## src/rtl/mips_multicycle_control.sv

```systemverilog
// Multicycle MIPS control unit: a state register plus a combinational decode
// of that state into PC, IR, memory, register-file and ALU-source strobes.
// Strobes that depend on the memory handshake or the ALU zero flag are gated
// live, so a stall never advances the PC and a not-taken beq never branches.
module mips_multicycle_control (
   input  logic       clk,
   input  logic       reset_n,
   input  logic [5:0] opcode,
   input  logic       zero,
   input  logic       mem_ready,
   output logic       pc_write,
   output logic       branch,
   output logic       jump,
   output logic       ir_write,
   output logic       mem_read,
   output logic       mem_write,
   output logic       i_or_d,
   output logic       reg_write,
   output logic       reg_dst,
   output logic       mem_to_reg,
   output logic       alu_src_a,
   output logic [1:0] alu_src_b,
   output logic [1:0] alu_op,
   output logic [3:0] state,
   output logic       illegal_op
);

   typedef enum logic [3:0] {
      S_FETCH  = 4'd0,
      S_DECODE = 4'd1,
      S_MEMADR = 4'd2,
      S_MEMRD  = 4'd3,
      S_MEMWB  = 4'd4,
      S_MEMWR  = 4'd5,
      S_EXEC   = 4'd6,
      S_ALUWB  = 4'd7,
      S_BRANCH = 4'd8,
      S_JUMP   = 4'd9,
      S_ADDIEX = 4'd10,
      S_ADDIWB = 4'd11
   } state_t;

   localparam logic [5:0] OP_R    = 6'b000000;
   localparam logic [5:0] OP_LW   = 6'b100011;
   localparam logic [5:0] OP_SW   = 6'b101011;
   localparam logic [5:0] OP_BEQ  = 6'b000100;
   localparam logic [5:0] OP_J    = 6'b000010;
   localparam logic [5:0] OP_ADDI = 6'b001000;

   state_t state_reg;
   state_t state_next;

   assign state = state_reg;

   // State register; reset aborts whatever instruction is in flight.
   always_ff @(posedge clk or negedge reset_n) begin
      if (!reset_n)
         state_reg <= S_FETCH;
      else
         state_reg <= state_next;
   end

   // Next-state selection; memory states hold until the handshake completes.
   always_comb begin
      state_next = S_FETCH;
      case (state_reg)
         S_FETCH:  state_next = mem_ready ? S_DECODE : S_FETCH;
         S_DECODE: begin
            case (opcode)
               OP_LW, OP_SW: state_next = S_MEMADR;
               OP_R:         state_next = S_EXEC;
               OP_BEQ:       state_next = S_BRANCH;
               OP_J:         state_next = S_JUMP;
               OP_ADDI:      state_next = S_ADDIEX;
               default:      state_next = S_FETCH;
            endcase
         end
         S_MEMADR: begin
            if (opcode == OP_LW)
               state_next = S_MEMRD;
            else if (opcode == OP_SW)
               state_next = S_MEMWR;
            else
               state_next = S_FETCH;
         end
         S_MEMRD:  state_next = mem_ready ? S_MEMWB : S_MEMRD;
         S_MEMWB:  state_next = S_FETCH;
         S_MEMWR:  state_next = mem_ready ? S_FETCH : S_MEMWR;
         S_EXEC:   state_next = S_ALUWB;
         S_ALUWB:  state_next = S_FETCH;
         S_ADDIEX: state_next = S_ADDIWB;
         S_ADDIWB: state_next = S_FETCH;
         S_BRANCH: state_next = S_FETCH;
         S_JUMP:   state_next = S_FETCH;
         default:  state_next = S_FETCH;
      endcase
   end

   // Output decode; everything is held at zero while reset is asserted so no
   // partial strobe survives the falling edge of reset_n.
   always_comb begin
      pc_write   = 1'b0;
      branch     = 1'b0;
      jump       = 1'b0;
      ir_write   = 1'b0;
      mem_read   = 1'b0;
      mem_write  = 1'b0;
      i_or_d     = 1'b0;
      reg_write  = 1'b0;
      reg_dst    = 1'b0;
      mem_to_reg = 1'b0;
      alu_src_a  = 1'b0;
      alu_src_b  = 2'b00;
      alu_op     = 2'b00;
      illegal_op = 1'b0;
      if (reset_n) begin
         case (state_reg)
            S_FETCH: begin
               mem_read  = 1'b1;
               alu_src_b = 2'b01;
               ir_write  = mem_ready;
               pc_write  = mem_ready;
            end
            S_DECODE: begin
               alu_src_b = 2'b11;
               case (opcode)
                  OP_LW, OP_SW, OP_R, OP_BEQ, OP_J, OP_ADDI: illegal_op = 1'b0;
                  default:                                   illegal_op = 1'b1;
               endcase
            end
            S_MEMADR, S_ADDIEX: begin
               alu_src_a = 1'b1;
               alu_src_b = 2'b10;
            end
            S_MEMRD: begin
               mem_read = 1'b1;
               i_or_d   = 1'b1;
            end
            S_MEMWB: begin
               reg_write  = 1'b1;
               mem_to_reg = 1'b1;
            end
            S_MEMWR: begin
               mem_write = 1'b1;
               i_or_d    = 1'b1;
            end
            S_EXEC: begin
               alu_src_a = 1'b1;
               alu_op    = 2'b10;
            end
            S_ALUWB: begin
               reg_write = 1'b1;
               reg_dst   = 1'b1;
            end
            S_ADDIWB: reg_write = 1'b1;
            S_BRANCH: begin
               alu_src_a = 1'b1;
               alu_op    = 2'b01;
               branch    = zero;
            end
            S_JUMP:   jump = 1'b1;
            default: begin
               pc_write = 1'b0;
            end
         endcase
      end
   end

endmodule

```

## config.mk

```make
export PLATFORM = ihp-sg13g2
export DESIGN_NAME = mips_multicycle_control
export DESIGN_NICKNAME = d
export VERILOG_FILES = /design/src/rtl/mips_multicycle_control.sv
export SDC_FILE = /design/constraint.sdc
export NUM_CORES = 1
export LEC_CHECK = 0
export BUFFER_PORTS_ARGS = -buffer_cell sg13g2_buf_2
export CAP_MARGIN = 20
export CORE_AREA = 20 20 83 86
export DETAILED_ROUTE_END_ITERATION = 7
export DIE_AREA = 0 0 103 106
export GPL_ROUTABILITY_DRIVEN = 0
export PLACE_DENSITY_LB_ADDON = 0.2
export SLEW_MARGIN = 20
export SYNTH_ARGS = -nofsm -noshare
export SYNTH_HDL_FRONTEND = slang
export SYNTH_SLANG_ARGS = --single-unit
```

## constraint.sdc

```tcl
create_clock -name clk -period 2.15 [get_ports clk]
set_input_delay 0.215 -clock clk [delete_from_list [all_inputs] [get_ports clk]]
set_output_delay 0.215 -clock clk [all_outputs]
set_load 0.03 [all_outputs]
```

== Word level (Yosys, flattened, before mapping) ==
Index checks and enable logic that the tools add are counted.
Word-level totals
  flip-flop bits (word level): 4
  word-level logic and storage cells: 60
Cells by class
  equal/unequal tests: 16
  muxes and demuxes: 34
  reduce and logical (&&, ||, !) cells: 9
Operators with widths (count)
  $pmux 4 s7: 1
  $mux 1: 24
  $pmux 4 s5: 1
  $eq 4x3->1 const B: 4
  $eq 4x4->1 const B: 4
  $eq 6x6->1 const B: 2
  $mux 3: 4
  $eq 4x2->1 const B: 2
  $reduce_or 2->1: 4
  $eq 6x2->1 const B: 1
  $eq 6x3->1 const B: 1
  $eq 6x4->1 const B: 1
  $logic_not 6->1: 1
  $pmux 2 s3: 1
  $reduce_or 6->1: 1
  $eq 4x1->1 const B: 1
  $logic_not 4->1: 1
  $mux 2: 2
  $pmux 2 s2: 1
  $reduce_or 4->1: 1
  $reduce_or 3->1: 1

== Longest topological paths before layout ==
Gate-level depths: netlist of the first run.
  word-level depth: 5
  gate-level depth with buffers: 5

== Least setup slack after synthesis of the first run ==
No wires, ideal clock.
  path type: register -> output
  start: register state_reg[2] (netlist: state[2])
  end: output port branch
  arrival time: 1098 ps
  data required time: 1935 ps
  slack: 837 ps
  stages on the path, launching flop included: 6
  cells stage by stage: dfrbpq_1 > buf_8 > inv_4 > nand3_1 > nor3_1 > and2_1
On the way
  cells in the longest elaborated chain, start to end: 3
Ends and longest elaborated chain
  start: declaration: line 50  | state_t state_reg;
  start signal: assignment: line 60  | state_reg <= state_next;
  $eq 4x4->1: line 117  | case (state_reg)
  $mux 1: line 117
  $mux 1: line 116  | if (reset_n) begin
  end: declaration: line 12  | output logic branch,
No other way between the ends.

== Final worst setup path of the first run ==
  start: register state_reg[1] (netlist: state[1])
  end: output port mem_read
On the way
  cells in the longest elaborated chain, start to end: 4
Ends and longest elaborated chain
  $eq 4x2->1 or $logic_not 4->1 (tied branches): line 117
  $reduce_or 2->1 (no line) *
  $mux 1 *: line 117
  $mux 1 *: line 116
  end: declaration: line 15  | output logic mem_read,
Every way passes the cells marked *; elsewhere a longest branch is shown, timed or not.

==> results of run 1 <==
tightest hold or removal path, cell delays in order:
cell,delay [ps]
buf_2,70
nor4_2,50
o21ai_1,40
o21ai_1,40
cell families (layout without fill, tap and decap cells):
family | after synthesis | after routing
AOI/OAI and AO/OA | 13 | 13
xor gates and xnor gates | 3 | 3
buffers and inverters | 10 | 43
DFF | 4 | 4
muxes | 2 | 2
and+or+nand+nor | 50 | 50
area by class of cell:
class,instances,area share
repair buffers,35,0.247
multi-input cells,68,0.547
inverters,5,0.0263
flip-flops and latches,4,0.158
clock buffers,3,0.0219
worst paths after layout:
kind	cells past startpoint	start	endpoint
setup / recovery	5	state[1]	mem_read
hold / removal	4	opcode[4]	state[2]
setup reg to reg	5	state[1]	state[0]
hold reg to reg	2	state[1]	state[1]
max in group asynchronous	2	reset_n	state[0]
min in group asynchronous	2	reset_n	state[2]
synthesized netlist by cell type, drive strengths merged, types with 2 or more instances:
| library cell | count | area share |
|---|---|---|
| mux2 | 2 | 0.036 |
| or2 | 2 | 0.018 |
| and3 | 2 | 0.025 |
| nor2 | 11 | 0.079 |
| nor3 | 9 | 0.088 |
| nand2 | 6 | 0.043 |
| o21ai | 5 | 0.045 |
| nand3 | 3 | 0.027 |
| a21oi | 5 | 0.045 |
| a22oi | 2 | 0.021 |
| xor2 | 2 | 0.029 |
| buf | 5 | 0.11 |
| and2 | 4 | 0.036 |
| inv | 5 | 0.032 |
| nor4 | 6 | 0.075 |
| dfrbpq | 4 | 0.19 |
| nor2b | 3 | 0.027 |
| nand2b | 2 | 0.023 |
routing by layer:
metal   vias to the layer above  wire [µm]
Metal4                        0          5
Metal2                      281       1410
Metal5                        -          0
Metal1                      354          -
Metal3                        6       1160
power breakdown:
| part | internal, mW | switching, mW | total, mW |
|---|---|---|---|
| Sequential | 0.104 | 0.00201 | 0.106 |
| Clock | 0.0272 | 0.0179 | 0.0452 |
| Combinational | 0.0240 | 0.0397 | 0.0637 |
| Total | 0.155 | 0.0596 | 0.215 |
metrics by stage:
stage / hold slack, ps / setup slack (ps) / power [mW] / area (µm²)
2_1_floorplan: 312 / 837 / 0.152 / 1020
3_3_place_gp: 428 / 959 / 0.172 / 1210
3_5_place_dp: 418 / 927 / 0.172 / 1210
4_1_cts: 318 / 846 / 0.218 / 1240
5_1_grt: 328 / 784 / 0.227 / 1240
6_report: 319 / 855 / 0.215 / 1240
==> results.toml, run 1 <==
[outcome]
status = "finished, final reports clean"

[critical_path]
worstSetupStartpointType = "register"
critical_path_class = "register to output pin"
crit_path_end_kind = "output pin"
cp_max_fo = 8
path_buf_inv = 3
critPathArrivalTime_ps = 1080
path_cells = "buf_1 > nand2b_2 > inv_1 > nor4_1 > buf_2"
rrSetupSlack_ps = 1080
worstPathRequired_ps = 1930
max_stage_delay_ps = 230
path_delay_family = "buffers and inverters"
cp_slowest_cell = "dfrbpq_1"

[routing]
drc = 0
dr_total_vias = 641
postRouteAntennaNets = 0
routed_wl_mm = 2.58
avgViaCountPerCell = 5.57
wl_per_cell_um = 22.4
firstDrtPassIters = 4
first_iter_violations = 19

[hold_path]
worstHoldPathType = "input pin to register"

[synth]
synth.distinct_cells = 29
yosysWarnings = 1
synth-compound-area-share = 0.125
synth_comb_area_leader = "simple AND/OR/NAND/NOR gates"
synth_mux_area_frac = 0.0357
synthSimpleGateAreaFrac = 0.464
synth_fp_nets = 92
seq_area_frac_synth = 0.193
synth_ff_type = "dfrbpq_1"
ys_ff_latch = 4
syn_area_per_cell_um2 = 12.4
syn_area_um2 = 1020
synth_xor_area_frac = 0.0429
synth_cells = 82

[clock_network]
postCtsResizedCells = 0
cts_sinks = 4
clk_latency_ps = 140
clockBufferDepth = 2
cts_buffers = 3
postCtsSetupBuffers = 0
cts_tree = "built"
holdBufCountCts = 0
cts-root-buf = "buf_2"
clkSlewWorstSetupHoldPaths_ps = 30
htreeDepth = 1

[sta]
final.setup.tns_ps = 0
tightest_slew_ps = 226
hold_viol_final = 0
setup-violations-final = 0
fin_skew_ps = 2.43
min_period_ps = 1290
min_period_over_period = 0.602
fmax_ghz = 0.772
drv_fanout = 0
relSlewSlack = 0.910
rsz0062_at_grt = "no"
slew_violations = 0

[global_routing]
grt.metal2_usage = 0.0805
grt_max_degree = 9
use_metal4 = 0
overflow = 0
first_global_vias = 651
grt_busiest_layer = "Metal2"
antenna_found_initial = 0
grt.metal3_usage = 0.0553
grt_pass1_wl_mm = 3.94
grtUsageTotal = 0.0330

[place]
placedCellCount = 112
portBuffers = 29
post-dp-hpwl_mm = 2.22

[die]
placementRows = 16
dieArea_um2 = 10900
taps = 0
io_pins = 30
initial_core_util = 0.269
die_h_um = 106
die_w_um = 103
core_um2 = 3770

[finish]
largest_register_ffs = 4
finalNonFillerCells = 115
nFillCells = 272
syn_to_final_growth_pct = 22.1
mostFrequentLayoutCells = "32 x buf_2, 11 x nor2_1, 8 x nor3_1"
final_common_cell = "buf_2"
num_antenna_cells = 0
fin_util = 0.329
layout-drive-gt1-share = 0.313
layout.area.seq_um2 = 196
multi_input_area_um2 = 679
layout.nets = 127

[power]
p_per_area_nw_per_um2 = 173
p_leak_nw = 160
ir_worst_vdd_uv = 827

[flow_run]
maxCapViolations = 0
Power figures use the tool's default switching activity.
==> run 2: changes to the inputs <==
==> constraint.sdc (replaced) <==
create_clock -name clk -period 1.1 [get_ports clk]
set_input_delay 0.11 -clock clk [delete_from_list [all_inputs] [get_ports clk]]
set_output_delay 0.11 -clock clk [all_outputs]
set_load 0.03 [all_outputs]
==> results.toml, run 2 (same netlist as run 1, synthesis figures left out) <==
[outcome]
status = "finished, final reports clean"

[routing]
dr_total_vias = 669
dr_wl_metal3_mm = 1.28
first_iter_violations = 55
postRouteAntennaNets = 0
metal2Wirelength_mm = 1.56
avgViaCountPerCell = 5.82
drc = 0
wl_metal4_um = 73
routed_wl_mm = 2.91
firstDrtPassIters = 4
wl_per_cell_um = 25.3

[clock_network]
cts_tree = "built"
htreeDepth = 1
cts-root-buf = "buf_2"
holdBufCountCts = 0
cts_buffers = 3
clk_latency_ps = 140
cts_sinks = 4
clockBufferDepth = 2
clkSlewWorstSetupHoldPaths_ps = 30
postCtsSetupBuffers = 0

[global_routing]
grt_busiest_layer = "Metal2"
grt.metal2_usage = 0.101
overflow = 0
grt_max_degree = 9
use_metal4 = 0
grt_pass1_wl_mm = 4.60
grt.metal3_usage = 0.0579
antenna_found_initial = 0
first_global_vias = 702
grtUsageTotal = 0.0381

[die]
die_h_um = 106
die_w_um = 103
initial_core_util = 0.269
io_pins = 30
dieArea_um2 = 10900
taps = 0
placementRows = 16
core_um2 = 3770

[sta]
slew_violations = 0
min_period_over_period = 0.905
drv_fanout = 0
rsz0062_at_grt = "no"
setup_ws_ps = 104
hold_viol_final = 0
min_period_ps = 996
relSlewSlack = 0.929
fmax_ghz = 1.00
setup-violations-final = 0
tightest_slew_ps = 179
fin_skew_ps = 3.93

[power]
p_per_area_nw_per_um2 = 337
power_frac_comb = 0.301
power_frac_seq = 0.487
p_leak_nw = 156
internal_power_uw = 309
power_switching_share = 0.292
p_sw_uw = 128
total_power_uw = 437
pwr-share-clk = 0.212
ir_worst_vdd_uv = 1640

[critical_path]
max_stage_delay_ps = 240
crit_top_cell = "buf_2"
worstSetupStartpointType = "register"
r2r_cells = 5
path_delay_family = "buffers and inverters"
crit_path_end_kind = "output pin"
path_cells = "buf_2 > nor2_2 > nor4_1 > buf_2"
cp_slowest_cell = "dfrbpq_2"
worstPathRequired_ps = 990
cp_num_cells = 4
cp_max_fo = 8
critical_path_class = "register to output pin"
critPathArrivalTime_ps = 890
path_buf_inv = 2

[finish]
final_common_cell = "buf_2"
fin_util = 0.344
layout.nets = 127
layout-drive-gt1-share = 0.426
syn_to_final_growth_pct = 27.7
largest_register_ffs = 4
num_antenna_cells = 0
mostFrequentLayoutCells = "36 x buf_2, 10 x nor2_1, 6 x nor3_1, 6 x nand2_1"
final_cell_area_um2 = 1300

[hold_path]
worstHoldPathType = "input pin to register"
hold_depth = 4

[place]
placed_area_um2 = 1250
post-dp-hpwl_mm = 2.39
portBuffers = 29
dp_slack_ps = 114

[flow_run]
maxCapViolations = 0
==> run 2: stage by stage <==
step	TNS [ps]	hold WS, ps	cells
2_1_floorplan	-11.1	207	82
3_3_place_gp	0	361	112
3_5_place_dp	0	363	112
4_1_cts	0	218	115
5_1_grt	0	227	115
6_report	0	223	115
==> run 2: power groups by stage <==
stage	combinational (mW)	clock, mW	sequential, mW
global route	0.144	0.103	0.214
finish	0.132	0.0924	0.213
CTS	0.133	0.0944	0.211
detailed placement	0.132	0	0.212
global placement	0.131	0	0.212
floorplan	0.0865	0	0.214
==> run 2: per-layer routing <==
metal / vias to the layer above / share of wire
Metal3: 11 / 0.44
Metal4: 0 / 0.025
Metal1: 356 / -
Metal5: - / 0
Metal2: 302 / 0.54
==> run 2: repair_timing <==
item                       in CTS  in global routing
setup endpoints to repair       3                  5
pin swaps                       0                  0
gates resized for setup         3                  5
==> run 2: path summary, 6_finish.rpt <==
| path | start | to | slack (ps) |
|---|---|---|---|
| min in group asynchronous | reset_n | state[0] | 330 |
| min reg2reg | state[3] | state[2] | 450 |
| max | state[3] | alu_src_a | 100 |
| max in group asynchronous | reset_n | state[3] | 750 |
| min | opcode[4] | state[2] | 220 |
| max reg2reg | state[0] | state[0] | 190 |
==> run 2: layout make-up <==
class	instances	area (µm²)
fill	279	2480
multi-input combinational	68	722
timing repair buffer	35	314
sequential	4	201
inverter	5	32.7
clock buffer	3	27.2
==> run 2: worst reg2reg max path, stage by stage, from the launching register on <==
cell and delay [ps]:
dfrbpq_2 230, buf_2 120, inv_1 70, nor4_1 200, a22oi_1 130, nand3_1 50
==> run 3: changes to the inputs <==
--- a/config.mk
+++ b/config.mk
@@ -10,7 +10,8 @@
 export CORE_AREA = 20 20 83 86
 export DETAILED_ROUTE_END_ITERATION = 7
 export DIE_AREA = 0 0 103 106
-export GPL_ROUTABILITY_DRIVEN = 0
+export GPL_ROUTABILITY_DRIVEN = 1
+export MAX_ROUTING_LAYER = Metal4
 export PLACE_DENSITY_LB_ADDON = 0.2
 export SLEW_MARGIN = 20
 export SYNTH_ARGS = -nofsm -noshare
==> results.toml, run 3 (same netlist as run 1, synthesis figures left out) <==
[outcome]
status = "finished, final reports clean"

[routing]
postRouteAntennaNets = 0
metal2Wirelength_mm = 1.61
dr_wl_metal3_mm = 1.31
dr_total_vias = 672
routed_wl_mm = 2.94
first_iter_violations = 51
firstDrtPassIters = 4
wl_per_cell_um = 25.6
wl_metal4_um = 25
avgViaCountPerCell = 5.84
drc = 0

[die]
core_um2 = 3770
taps = 0
dieArea_um2 = 10900
die_h_um = 106
die_w_um = 103
placementRows = 16
initial_core_util = 0.269
io_pins = 30

[power]
ir_worst_vdd_uv = 1660
total_power_uw = 438
p_per_area_nw_per_um2 = 337
p_leak_nw = 156

[global_routing]
first_global_vias = 706
grt_pass1_wl_mm = 4.62
overflow = 0
grt_max_degree = 9
grtUsageTotal = 0.0536
antenna_found_initial = 0

[finish]
num_antenna_cells = 0
nFillCells = 279
finalNonFillerCells = 115
largest_register_ffs = 4
layout.nets = 127
layout-drive-gt1-share = 0.426
mostFrequentLayoutCells = "36 x buf_2, 10 x nor2_1, 6 x nor3_1, 6 x nand2_1"
final_common_cell = "buf_2"
syn_to_final_growth_pct = 27.7

[critical_path]
worstPathRequired_ps = 990
crit_path_end_kind = "output pin"
cp_max_fo = 8
critical_path_class = "register to output pin"
critPathArrivalTime_ps = 890
worstSetupStartpointType = "register"

[clock_network]
clk_latency_ps = 140
postCtsSetupBuffers = 0
cts_tree = "built"
holdBufCountCts = 0
cts_sinks = 4
cts_buffers = 3
clockBufferDepth = 2
cts-root-buf = "buf_2"
clkSlewWorstSetupHoldPaths_ps = 30
htreeDepth = 1

[sta]
hold_viol_final = 0
rsz0062_at_grt = "no"
tightest_slew_ps = 174
min_period_ps = 1000
fmax_ghz = 0.998
drv_fanout = 0
fin_skew_ps = 3.82
min_period_over_period = 0.911
final.setup.tns_ps = 0
relSlewSlack = 0.930
slew_violations = 0
setup-violations-final = 0

[place]
portBuffers = 29
placedCellCount = 112
place_congestion = 0.628
post-dp-hpwl_mm = 2.39

[hold_path]
worstHoldPathType = "input pin to register"

[flow_run]
maxCapViolations = 0
run 3: cell counts in the layout (fill, tap and decap cells not counted):
Identical to the previous run, type by type.
run 3: critical path: stages, from the launching register on:
cell and delay, ps:
dfrbpq_2 240, buf_2 140, nor2_2 50, nor4_1 160, buf_2 160
run 3: what timing repair did:
item / in CTS / in global routing
setup endpoints to repair: 3 / 5
gates resized for setup: 3 / 5
pin swaps: 0 / 0
gates cloned: 0 / 0
run 3: path summary, 6_finish.rpt:
path | start | to | slack, ps | depth (start not counted)
max | state[3] | alu_src_a | 100 | 4
min | opcode[4] | state[2] | 220 | 4
max reg2reg | state[0] | state[0] | 200 | 5
min reg2reg | state[3] | state[2] | 450 | 3
max in group asynchronous | reset_n | state[3] | 750 | 2
min in group asynchronous | reset_n | state[0] | 330 | 2
run 3: layout make-up:
cell class	instances	area, µm²	area share
repair buffers	35	314	0.242
inverters	5	32.7	0.0252
multi-input cells	68	722	0.557
clock buffers	3	27.2	0.0210
flip-flops and latches	4	201	0.155
run 3: power breakdown:
group / total, mW / switching, mW / internal, mW
registers: 0.213 / 0.00741 / 0.205
logic: 0.131 / 0.0809 / 0.0503
clock network: 0.0936 / 0.0402 / 0.0533
total: 0.438 / 0.129 / 0.309
run 3: stage by stage:
stage	util	hold WS, ps	area, µm²	setup WS [ps]
2_1_floorplan	-	207	1050	-11.1
3_3_place_gp	0.332	361	1250	113
3_5_place_dp	0.332	363	1250	114
4_1_cts	0.340	218	1280	0.948
5_1_grt	0.344	227	1300	3.55
6_report	0.344	221	1300	97.7
run 3: per-layer routing:
layer / up-vias / part of all wire / track usage
Metal1: 354 / - / -
Metal4: 0 / 0.0085 / 0
Metal5: - / 0 / -
Metal3: 8 / 0.44 / 0.0579
Metal2: 310 / 0.55 / 0.101
